$ cat src/rtl/video_fb_sdram_arbiter.sv
// Three-port Avalon-MM arbiter in front of the frame-buffer SDRAM controller.
// m0 = display line fetcher (read), m1 = pixel writer (write), m2 = CPU (rd/wr).
// Commands and responses pass through combinationally; read responses are
// steered back to their issuer by an in-order 1-bit tag FIFO (0 = m0, 1 = m2).
module video_fb_sdram_arbiter #(
    parameter int AVS_DW          = 16,
    parameter int AVS_AW          = 23,
    parameter int MAX_OUTSTANDING = 8,
    parameter int DISP_HOLD       = 16
) (
    input  logic              sys_clk,
    input  logic              sys_rst,

    input  logic              m0_read,
    input  logic [AVS_AW-1:0] m0_address,
    output logic              m0_waitrequest,
    output logic [AVS_DW-1:0] m0_readdata,
    output logic              m0_readdatavalid,

    input  logic              m1_write,
    input  logic [AVS_AW-1:0] m1_address,
    input  logic [AVS_DW-1:0] m1_writedata,
    output logic              m1_waitrequest,

    input  logic              m2_read,
    input  logic              m2_write,
    input  logic [AVS_AW-1:0] m2_address,
    input  logic [AVS_DW-1:0] m2_writedata,
    output logic              m2_waitrequest,
    output logic [AVS_DW-1:0] m2_readdata,
    output logic              m2_readdatavalid,

    output logic              s_read,
    output logic              s_write,
    output logic [AVS_AW-1:0] s_address,
    output logic [AVS_DW-1:0] s_writedata,
    input  logic              s_waitrequest,
    input  logic [AVS_DW-1:0] s_readdata,
    input  logic              s_readdatavalid,

    output logic              err_rdv
);

    localparam int PW = $clog2(MAX_OUTSTANDING);
    localparam int HW = $clog2(DISP_HOLD + 1);

    localparam logic [1:0] GNT_NONE = 2'd0;
    localparam logic [1:0] GNT_M0   = 2'd1;
    localparam logic [1:0] GNT_M1   = 2'd2;
    localparam logic [1:0] GNT_M2   = 2'd3;

    logic                       locked;
    logic [1:0]                 lock_owner;
    logic                       rr_m2;      // 0: m1 has priority next, 1: m2
    logic [HW-1:0]              hold_cnt;
    logic [MAX_OUTSTANDING-1:0] tag_mem;
    logic [PW-1:0]              wr_ptr;
    logic [PW-1:0]              rd_ptr;
    logic [PW:0]                count;

    logic       fifo_full;
    logic       fifo_empty;
    logic       m2_wr_only;
    logic       other_req;
    logic       m0_elig;
    logic       m2_elig;
    logic       m0_masked;
    logic [1:0] gnt;
    logic       accept;
    logic       push;
    logic       pop;
    logic       head_tag;

    assign fifo_full  = (count == (PW+1)'(MAX_OUTSTANDING));
    assign fifo_empty = (count == '0);
    assign m2_wr_only = m2_write & ~m2_read;
    assign other_req  = m1_write | m2_read | m2_write;
    assign m0_elig    = m0_read & ~fifo_full;
    assign m2_elig    = m2_wr_only | (m2_read & ~fifo_full);
    assign m0_masked  = (hold_cnt == HW'(DISP_HOLD)) & other_req;

    // Grant: stalled owner keeps the bus, else m0 unless masked, else m1/m2 round-robin
    always_comb begin
        gnt = GNT_NONE;
        if (sys_rst) begin
            gnt = GNT_NONE;
        end else if (locked) begin
            gnt = lock_owner;
        end else if (m0_elig && !m0_masked) begin
            gnt = GNT_M0;
        end else if (!rr_m2) begin
            if (m1_write)     gnt = GNT_M1;
            else if (m2_elig) gnt = GNT_M2;
        end else begin
            if (m2_elig)       gnt = GNT_M2;
            else if (m1_write) gnt = GNT_M1;
        end
    end

    // Command mux toward the controller
    always_comb begin
        s_read      = 1'b0;
        s_write     = 1'b0;
        s_address   = '0;
        s_writedata = '0;
        case (gnt)
            GNT_M0: begin
                s_read    = m0_read;
                s_address = m0_address;
            end
            GNT_M1: begin
                s_write     = m1_write;
                s_address   = m1_address;
                s_writedata = m1_writedata;
            end
            GNT_M2: begin
                s_read      = m2_read;
                s_write     = m2_wr_only;
                s_address   = m2_address;
                s_writedata = m2_writedata;
            end
            default: ;
        endcase
    end

    assign m0_waitrequest = (gnt != GNT_M0) | s_waitrequest;
    assign m1_waitrequest = (gnt != GNT_M1) | s_waitrequest;
    assign m2_waitrequest = (gnt != GNT_M2) | s_waitrequest;

    assign accept   = (s_read | s_write) & ~s_waitrequest;
    assign push     = accept & s_read;
    assign pop      = s_readdatavalid & ~fifo_empty & ~sys_rst;
    assign head_tag = tag_mem[rd_ptr];

    assign m0_readdata      = s_readdata;
    assign m2_readdata      = s_readdata;
    assign m0_readdatavalid = pop & ~head_tag;
    assign m2_readdatavalid = pop & head_tag;

    // Lock, round-robin pointer and display fairness counter
    always_ff @(posedge sys_clk or posedge sys_rst) begin
        if (sys_rst) begin
            locked     <= 1'b0;
            lock_owner <= GNT_NONE;
            rr_m2      <= 1'b0;
            hold_cnt   <= '0;
        end else begin
            locked     <= (s_read | s_write) & s_waitrequest;
            lock_owner <= gnt;
            if (accept && gnt == GNT_M1)      rr_m2 <= 1'b1;
            else if (accept && gnt == GNT_M2) rr_m2 <= 1'b0;
            if ((accept && (gnt == GNT_M1 || gnt == GNT_M2)) || !other_req)
                hold_cnt <= '0;
            else if (accept && gnt == GNT_M0 && hold_cnt != HW'(DISP_HOLD))
                hold_cnt <= hold_cnt + 1'b1;
        end
    end

    // Tag FIFO and sticky orphan-response flag
    always_ff @(posedge sys_clk or posedge sys_rst) begin
        if (sys_rst) begin
            tag_mem <= '0;
            wr_ptr  <= '0;
            rd_ptr  <= '0;
            count   <= '0;
            err_rdv <= 1'b0;
        end else begin
            if (push) begin
                tag_mem[wr_ptr] <= (gnt == GNT_M2);
                wr_ptr          <= wr_ptr + 1'b1;
            end
            if (pop) rd_ptr <= rd_ptr + 1'b1;
            case ({push, pop})
                2'b10:   count <= count + 1'b1;
                2'b01:   count <= count - 1'b1;
                default: count <= count;
            endcase
            if (s_readdatavalid && fifo_empty) err_rdv <= 1'b1;
        end
    end

endmodule

$ cat config.mk
export PLATFORM = ihp-sg13g2
export DESIGN_NAME = video_fb_sdram_arbiter
export DESIGN_NICKNAME = d
export VERILOG_FILES = /design/src/rtl/video_fb_sdram_arbiter.sv
export SDC_FILE = /design/constraint.sdc
export NUM_CORES = 1
export LEC_CHECK = 0
export BUFFER_PORTS_ARGS = -buffer_cell sg13g2_buf_2
export CORE_MARGIN = 20
export CORE_UTILIZATION = 48
export DETAILED_ROUTE_END_ITERATION = 8
export GPL_ROUTABILITY_DRIVEN = 0
export PLACE_DENSITY = 0.89
export SYNTH_ARGS = -nofsm -noshare
export SYNTH_HDL_FRONTEND = slang
export SYNTH_SLANG_ARGS = --single-unit
$ cat constraint.sdc
create_clock -name sys_clk -period 2.81 [get_ports sys_clk]
set_input_delay 0.4215 -clock sys_clk [delete_from_list [all_inputs] [get_ports sys_clk]]
set_output_delay 0.4215 -clock sys_clk [all_outputs]
set_load 0.01 [all_outputs]
==> results.json, run 1 <==
{
  "diodes": 0,
  "area_growth_pct": 27.4,
  "n_tap_cell": 0,
  "antenna_found_initial": 0,
  "hpwl_um": 11200,
  "die_y_um": 137,
  "peakVddDrop_v": 0.00202,
  "pre_cts_slack_ns": 0.466,
  "portBuffers": 155,
  "io_pins": 204,
  "status": "complete, no violations",
  "antenna_left": 0,
  "syn-cell-area_mm2": 0.00455,
  "yosysUniqueCellTypes": 33,
  "avgSynthCellArea_um2": 13.2,
  "drive_above_1_share_pct": 35.3,
  "finish.utilization_pct": 63.2,
  "synthCells": 345,
  "grt_pass1_vias": 2774,
  "relSlewSlack_pct": 85.1,
  "drcViolationCount": 0,
  "maxCapViolations": 0,
  "wl_per_cell_um": 27.1,
  "critPathCaptureType": "output pin",
  "power_mw": 1.42,
  "hold_buffers": 0,
  "clkTransAtPathRegs_ns": 0.05,
  "post-route-period-util_pct": 84.9,
  "yosysWarnings": 1,
  "cts_max_level": 2,
  "final.setup.tns_ns": 0,
  "post-cts-setup-buffers": 0,
  "die_area_mm2": 0.0189,
  "die_width_um": 137,
  "worst_slack_ns": 0.425,
  "arrival_ns": 1.96,
  "cts_buffer_depth": 2,
  "final_common_cell": "buf_2",
  "fin_crit_ns": 2.38,
  "hold_class": "reg -> reg",
  "nNetsFinal": 606,
  "cts_buffers": 5,
  "drt-total-wl_um": 13000,
  "dr.pass1.iters": 4,
  "start_util_pct": 49.6,
  "fin_worst_skew_ns": 0.00682,
  "powerDensity_mw_per_mm2": 246,
  "num_vias": 2733,
  "final_cell_mix": "buf_2, nand2_1, mux2_1",
  "cts.sinks": 28,
  "ys_ff_latch": 28,
  "drv_fanout": 0,
  "cp-start-kind": "input pin",
  "cp_max_fo": 8,
  "layout.filler_cells": 491,
  "crit_type": "in -> out",
  "via_per_inst": 5.71,
  "synth-seq-area-share_pct": 30.2,
  "worstSkewPairLatency_ns": 0.20,
  "grt-ovfl-total": 0,
  "cts_root_buf": "buf_4",
  "drt_iter0_drc": 182,
  "setup_viol": 0,
  "worstMarginPinSlew_ns": 0.373,
  "grt_pass1_wl_um": 19500,
  "num_rows": 25,
  "hold_viol": 0,
  "cts_tree": "done",
  "track_usage_pct": 9.29,
  "leakagePower_nw": 246,
  "grt_max_degree": 9,
  "worstPathRequired_ns": 2.39,
  "synth.net_count": 470,
  "cts_resized": 0,
  "slew_violations": 0,
  "max_freq_ghz": 0.419,
  "grt_setup_unrepaired": "false",
  "core_area_mm2": 0.00916
}
## layer usage
metal   vias to the layer above  routed length (um)  part of all wire, %  global-route usage, %
Metal5                        -                  19                 0.15                      0
Metal4                        2                 382                  2.9                 0.0739
Metal3                       86                6440                   50                   16.0
Metal2                     1217                6150                   47                   21.7
Metal1                     1428                   -                    -                      -
## worst paths after layout
check | start | to | cells after the start | slack, ns
max | m1_write | s_address[12] | 10 | 0.43
min in group asynchronous | sys_rst | rr_m2 | 3 | 0.69
min | err_rdv | err_rdv | 1 | 0.30
min reg2reg | err_rdv | err_rdv | 1 | 0.30
max reg2reg | count[0] | hold_cnt[4] | 9 | 0.85
max in group asynchronous | sys_rst | err_rdv | 5 | 1.56
## cells by family (layout without fill, tap and decap cells)
kind of cell / Yosys count / after routing / synth area share [%]
DFF: 28 / 28 / 30.2
and+or+nand+nor: 150 / 150 / 28.4
AOI/OAI and AO/OA: 43 / 43 / 10.3
buffers and inverters: 76 / 210 / 12.2
muxes: 35 / 35 / 14.8
xor gates and xnor gates: 13 / 13 / 4.15
## per-stage QoR
step | hold WS, ns | instance area [um^2] | instances
4_1_cts | 0.299 | 5790 | 479
3_5_place_dp | 0.285 | 5720 | 474
6_report | 0.295 | 5790 | 479
5_1_grt | 0.312 | 5790 | 479
2_1_floorplan | 0.268 | 4550 | 345
3_3_place_gp | 0.275 | 5720 | 474
## worst max-delay path, stage by stage
cell and delay [ns]:
buf_2 0.09, nor3_1 0.21, or2_2 0.15, a221oi_1 0.06, nor2_1 0.33, buf_1 0.25, mux2_1 0.22, nand2_1 0.07
nand2_1 0.06, buf_2 0.09
## cell type report
cell class / instances / area, um^2 / share of cell area, %
multi-input cells: 241 / 2620 / 45.3
inverters: 25 / 136 / 2.35
flip-flops and latches: 28 / 1370 / 23.7
clock buffers: 5 / 72.6 / 1.25
repair buffers: 180 / 1590 / 27.4
## cell usage after synthesis, drive strengths merged
| master | instances | area [um^2] |
|---|---|---|
| a21o | 5 | 63.5 |
| a21oi | 8 | 83.5 |
| a221oi | 3 | 43.5 |
| a22oi | 18 | 195 |
| and2 | 7 | 63.5 |
| and3 | 1 | 12.7 |
| buf | 51 | 417 |
| dfrbpq | 28 | 1370 |
| inv | 25 | 136 |
| mux2 | 33 | 599 |
| mux4 | 2 | 76.2 |
| nand2 | 54 | 392 |
| nand2b | 4 | 41.7 |
| nand3 | 29 | 263 |
| nand3b | 3 | 38.1 |
| nand4 | 5 | 54.4 |
| nor2 | 18 | 134 |
| nor2b | 7 | 63.5 |
| nor3 | 11 | 107 |
| nor4 | 2 | 21.8 |
| o21ai | 9 | 81.6 |
| or2 | 6 | 58.1 |
| or3 | 3 | 39.9 |
| xnor2 | 13 | 189 |
## registers in the layout, indices dropped and copies added, names as in the netlist
register / flops
count: 4
lock_owner: 2
hold_cnt: 5
rd_ptr: 3
tag_mem: 8
locked: 1
rr_m2: 1
wr_ptr: 3
err_rdv: 1
## report_power, final
group | internal, mW | switching (mW)
sequential | 0.688 | 0.0836
clock | 0.0658 | 0.0794
combinational | 0.275 | 0.230
No activity file was read; power rests on OpenSTA's default activity.
==> run 2, diff against run 1 <==
CORE_UTILIZATION = 44   (was 48)
PLACE_DENSITY = 0.82   (was 0.89)
clock period = 2.45 ns   (was 2.81 ns; I/O delays follow)
==> results.json, run 2 (same netlist as run 1, synthesis figures left out) <==
{
  "status": "complete, no violations",
  "reg.largest.list": "tag_mem (8), hold_cnt (5), count (4)",
  "grt_pass1_vias": 2848,
  "r2r-end": "hold_cnt[3]",
  "track_usage_pct": 8.71,
  "largest_register": "tag_mem",
  "leakagePower_nw": 293,
  "drv_fanout": 0,
  "hp-start": "err_rdv",
  "critPathCaptureType": "output pin",
  "cp-start-kind": "flop",
  "drt_iter0_drc": 149,
  "hold_class": "reg -> reg",
  "area_growth_pct": 27.7,
  "via_per_inst": 5.77,
  "hold_buffers": 0,
  "cp_max_fo": 8,
  "final.setup.tns_ns": 0,
  "drcViolationCount": 0,
  "relSlewSlack_pct": 84.1,
  "maxCapViolations": 0,
  "post-route-period-util_pct": 90.5,
  "num_rows": 26,
  "ff2ff_path_depth": 9,
  "core_area_mm2": 0.00995,
  "final_cell_mix": "buf_2, nand2_1, mux2_1",
  "dp.cells": 476,
  "die_width_um": 142,
  "clkTransAtPathRegs_ns": 0.05,
  "drt-total-wl_um": 13100,
  "cts_max_level": 2,
  "portBuffers": 155,
  "antenna_left": 0,
  "max_freq_ghz": 0.451,
  "diodes": 0,
  "hpwl_um": 11400,
  "setup_viol": 0,
  "powerDensity_mw_per_mm2": 280,
  "drive_above_1_share_pct": 35.3,
  "worstMarginPinSlew_ns": 0.399,
  "post-cts-setup-buffers": 0,
  "cts_buffers": 5,
  "die_area_mm2": 0.0201,
  "final_common_cell": "buf_2",
  "grt_pass1_wl_um": 19400,
  "fin_worst_skew_ns": 0.00606,
  "die_y_um": 142,
  "fin_crit_ns": 2.22,
  "largest_register_ffs": 8,
  "regToRegStartpoint": "hold_cnt[3]",
  "n_tap_cell": 0,
  "num_vias": 2776,
  "cts.sinks": 28,
  "dr.pass1.iters": 4,
  "io_pins": 204,
  "r2r_slack_ns": 0.50,
  "cts_root_buf": "buf_4",
  "holdPathStages": 1,
  "grt-ovfl-total": 0,
  "start_util_pct": 45.7,
  "holdPathEnd": "err_rdv",
  "slew_violations": 0,
  "hold_viol": 0,
  "crit_type": "reg -> out",
  "grt_setup_unrepaired": "false",
  "wl_per_cell_um": 27.3,
  "worstSkewPairLatency_ns": 0.20,
  "antenna_found_initial": 0,
  "nNetsFinal": 608,
  "cts_buffer_depth": 2,
  "cts_resized": 0,
  "arrival_ns": 1.85,
  "worstPathRequired_ns": 2.08,
  "final_cells": 481,
  "grt_max_degree": 9,
  "peakVddDrop_v": 0.00274,
  "cts_tree": "done"
}
[run 2: cell count changes in the layout (fill, tap and decap cells not counted)]
| cell | previous run | this run |
|---|---|---|
| buf_1 | 24 | 25 |
| buf_2 | 156 | 157 |
[run 2: layout make-up]
class	instances	area, um^2
timing repair buffer	182	1610
multi-input combinational	241	2620
inverter	25	136
clock buffer	5	72.6
fill	554	4150
sequential	28	1370
[run 2: metal layers]
layer,GRT usage (%),part of all wire [%],vias to the layer above,wire [um]
Metal1,-,-,1436,-
Metal2,22.0,54,1264,7090
Metal3,13.8,43,74,5640
Metal4,0.0710,3.1,2,407
Metal5,0,0.084,-,11
[run 2: worst max path at each step]
stage	startpoint	to	slack, ns
after floorplan	sys_rst	s_writedata[10]	0.40
after global placement	m2_read	s_writedata[0]	0.38
after detailed placement	m1_write	s_writedata[12]	0.29
after CTS	hold_cnt[3]	s_writedata[12]	0.24
after global routing	hold_cnt[3]	s_writedata[12]	0.06
final	hold_cnt[3]	s_writedata[12]	0.23
[run 2: critical path, stage by stage (launching register included)]
cell      delay, ns
dfrbpq_1       0.21
or2_1          0.14
nor4_1         0.29
nor3_2         0.08
o21ai_1        0.22
buf_1          0.19
and2_1         0.12
buf_1          0.16
a22oi_1        0.10
inv_1          0.05
buf_2          0.09
[run 2: metrics by stage]
step / setup WS, ns / utilization (%) / hold WS, ns / power (mW) / instance area (um^2)
after floorplan: 0.402 / - / 0.268 / 1.28 / 4550
after detailed placement: 0.289 / 57.6 / 0.277 / 1.46 / 5740
after CTS: 0.239 / 58.3 / 0.291 / 1.63 / 5810
after global placement: 0.382 / 57.6 / 0.274 / 1.45 / 5740
final: 0.232 / 58.3 / 0.287 / 1.62 / 5810
after global routing: 0.0643 / 58.3 / 0.306 / 1.71 / 5810
[run 2: power breakdown]
group | switching [mW] | internal [mW]
Combinational | 0.259 | 0.318
Sequential | 0.0930 | 0.790
Clock | 0.0893 | 0.0755
==> run 3, diff against run 2 <==
ABC_AREA = 1   (was unset)
CORE_UTILIZATION = 42   (was 44)
CTS_CLUSTER_DIAMETER = 150   (was unset)
==> results.json, run 3 <==
{
  "status": "complete, no violations",
  "antenna_found_initial": 0,
  "cp_cell_sequence": "nor2_2 > nand3_1 > nand2_1 > nor2_1 > nor2b_2 > nand2_2 > a21oi_1 > nand2_1 > buf_1 > o21ai_1 > buf_2",
  "die_area_mm2": 0.0191,
  "crit_type": "reg -> out",
  "cts_buffer_depth": 2,
  "grt_pass1_vias": 2639,
  "syn-cell-area_mm2": 0.00406,
  "worstPathRequired_ns": 2.08,
  "max_freq_ghz": 0.462,
  "hold_buffers": 0,
  "post-cts-setup-buffers": 0,
  "peakVddDrop_v": 0.00281,
  "avgSynthCellArea_um2": 11.3,
  "cts_resized": 0,
  "grt_max_degree": 9,
  "r2r_slack_ns": 0.62,
  "synthCells": 358,
  "slew_violations": 0,
  "via_per_inst": 5.57,
  "num_rows": 25,
  "start_util_pct": 43.8,
  "post-route-period-util_pct": 88.3,
  "track_usage_pct": 8.85,
  "fin_worst_skew_ns": 0.00337,
  "grt_setup_unrepaired": "false",
  "ys_top_cells_by_area": "dfrbpq_1, o21ai_1, nand2_1, inv_1, buf_1",
  "seqPwrFrac_pct": 54.5,
  "finish.utilization_pct": 58.1,
  "critPathCaptureType": "output pin",
  "io_pins": 204,
  "synth.net_count": 483,
  "die_width_um": 138,
  "yosysUniqueCellTypes": 22,
  "max_stage_delay_ns": 0.26,
  "synth.most_common_cell": "inv_1",
  "worst_slack_ns": 0.286,
  "hold_viol": 0,
  "power_mw": 1.64,
  "pre_cts_slack_ns": 0.367,
  "crit_top_cell": "nand2_1",
  "hpwl_um": 11300,
  "powerDensity_mw_per_mm2": 305,
  "synth_top_area_share_pct": 33.8,
  "p_sw_share_pct": 30.1,
  "reg.largest.list": "tag_mem (8), hold_cnt (5), count (4)",
  "drcViolationCount": 0,
  "relSlewSlack_pct": 90.8,
  "fin_crit_ns": 2.16,
  "cts_buffers": 5,
  "cp-start-kind": "flop",
  "yosysWarnings": 1,
  "setup_viol": 0,
  "synthTopCellsByCount": "inv_1, nand2_1, o21ai_1",
  "clkTransAtPathRegs_ns": 0.05,
  "n_tap_cell": 0,
  "num_vias": 2765,
  "die_y_um": 138,
  "leakagePower_nw": 273,
  "worstSkewPairLatency_ns": 0.20,
  "diodes": 0,
  "grt-ovfl-total": 0,
  "drv_fanout": 0,
  "antenna_left": 0,
  "portBuffers": 155,
  "drt_iter0_drc": 171,
  "final.setup.tns_ns": 0,
  "area_growth_pct": 32.5,
  "holdWs_ns": 0.288,
  "synth-seq-area-share_pct": 33.8,
  "combPwrFrac_pct": 35.3,
  "grt_pass1_wl_um": 18800,
  "drt-total-wl_um": 12800,
  "cp_slowest_cell": "nand2_1",
  "nNetsFinal": 623,
  "pwr-share-clk_pct": 10.2,
  "cp_max_fo": 8,
  "cts_max_level": 2,
  "cts_tree": "done",
  "core_area_mm2": 0.00925,
  "cts_root_buf": "buf_4",
  "maxCapViolations": 0,
  "final_cell_mix": "buf_2, inv_1, nand2_1",
  "yosysTopAreaCell": "dfrbpq_1",
  "p_switching_uw": 494,
  "final_common_cell": "buf_2",
  "ys_ff_latch": 28,
  "arrival_ns": 1.80,
  "largest_register": "tag_mem",
  "dr.pass1.iters": 4,
  "synth_ff_type": "dfrbpq_1",
  "hold_class": "reg -> reg",
  "wl_per_cell_um": 25.8,
  "worstMarginPinSlew_ns": 0.231,
  "cts.sinks": 28,
  "p_int_mw": 1.14,
  "largest_register_ffs": 8,
  "drive_above_1_share_pct": 35.9
}
[run 3: cell types whose count changed after synthesis, moves of 4 or more]
| cell | change |
|---|---|
| nand3_1 | -11 |
| a22oi_1 | +6 |
| and2_1 | -5 |
| mux2_1 | -33 |
| or2_1 | -4 |
| o21ai_1 | +43 |
| a21oi_1 | +4 |
| inv_1 | +37 |
| nor3_1 | -9 |
| nand2_1 | +4 |
| xnor2_1 | -4 |
| nor2b_2 | +4 |
| nand2_2 | +7 |
| a21o_1 | -4 |
[run 3: final timing paths]
kind	start	end	cells past startpoint
max	count[0]	s_writedata[6]	11
min	err_rdv	err_rdv	1
max reg2reg	count[0]	hold_cnt[2]	16
min reg2reg	err_rdv	err_rdv	1
max in group asynchronous	sys_rst	tag_mem[0]	4
min in group asynchronous	sys_rst	tag_mem[6]	3
[run 3: area by class of cell]
class | count | area, um^2
Fill cell | 540 | 3880
Inverter | 65 | 359
Sequential cell | 28 | 1370
Multi-Input combinational cell | 222 | 2010
Timing Repair Buffer | 176 | 1560
Clock buffer | 5 | 72.6
[run 3: cells by family after synthesis]
logic type	share of synthesized area, %
flip-flops	33.8
XOR/XNOR	3.22
buffers and inverters	16.6
AND/OR/NAND/NOR	25.7
AO/OA/AOI/OAI	20.6
[run 3: worst max-delay path: cells and delay by family, from the launching register on]
family / cells / cell delay, ns
AND/OR/NAND/NOR: 7 / 0.75
buffers and inverters: 2 / 0.32
AO/OA/AOI/OAI: 2 / 0.31
flip-flops: 1 / 0.21
[run 3: per-layer routing]
layer	track usage, %	routed length, um
Metal2	25.2	7660
Metal3	11.7	4690
Metal5	0	0
Metal4	0.364	457
[run 3: through the flow]
stage / std cells / area, um^2
CTS: 496 / 5370
floorplan: 358 / 4060
detailed placement: 491 / 5300
global route: 496 / 5370
global placement: 491 / 5300
finish: 496 / 5370
[run 3: power groups by stage]
stage	Clock (mW)	Combinational [mW]	Sequential, mW
after floorplan	0	0.368	0.874
after global placement	0	0.557	0.898
after detailed placement	0	0.577	0.902
after CTS	0.171	0.579	0.894
after global routing	0.185	0.642	0.902
final	0.167	0.579	0.894
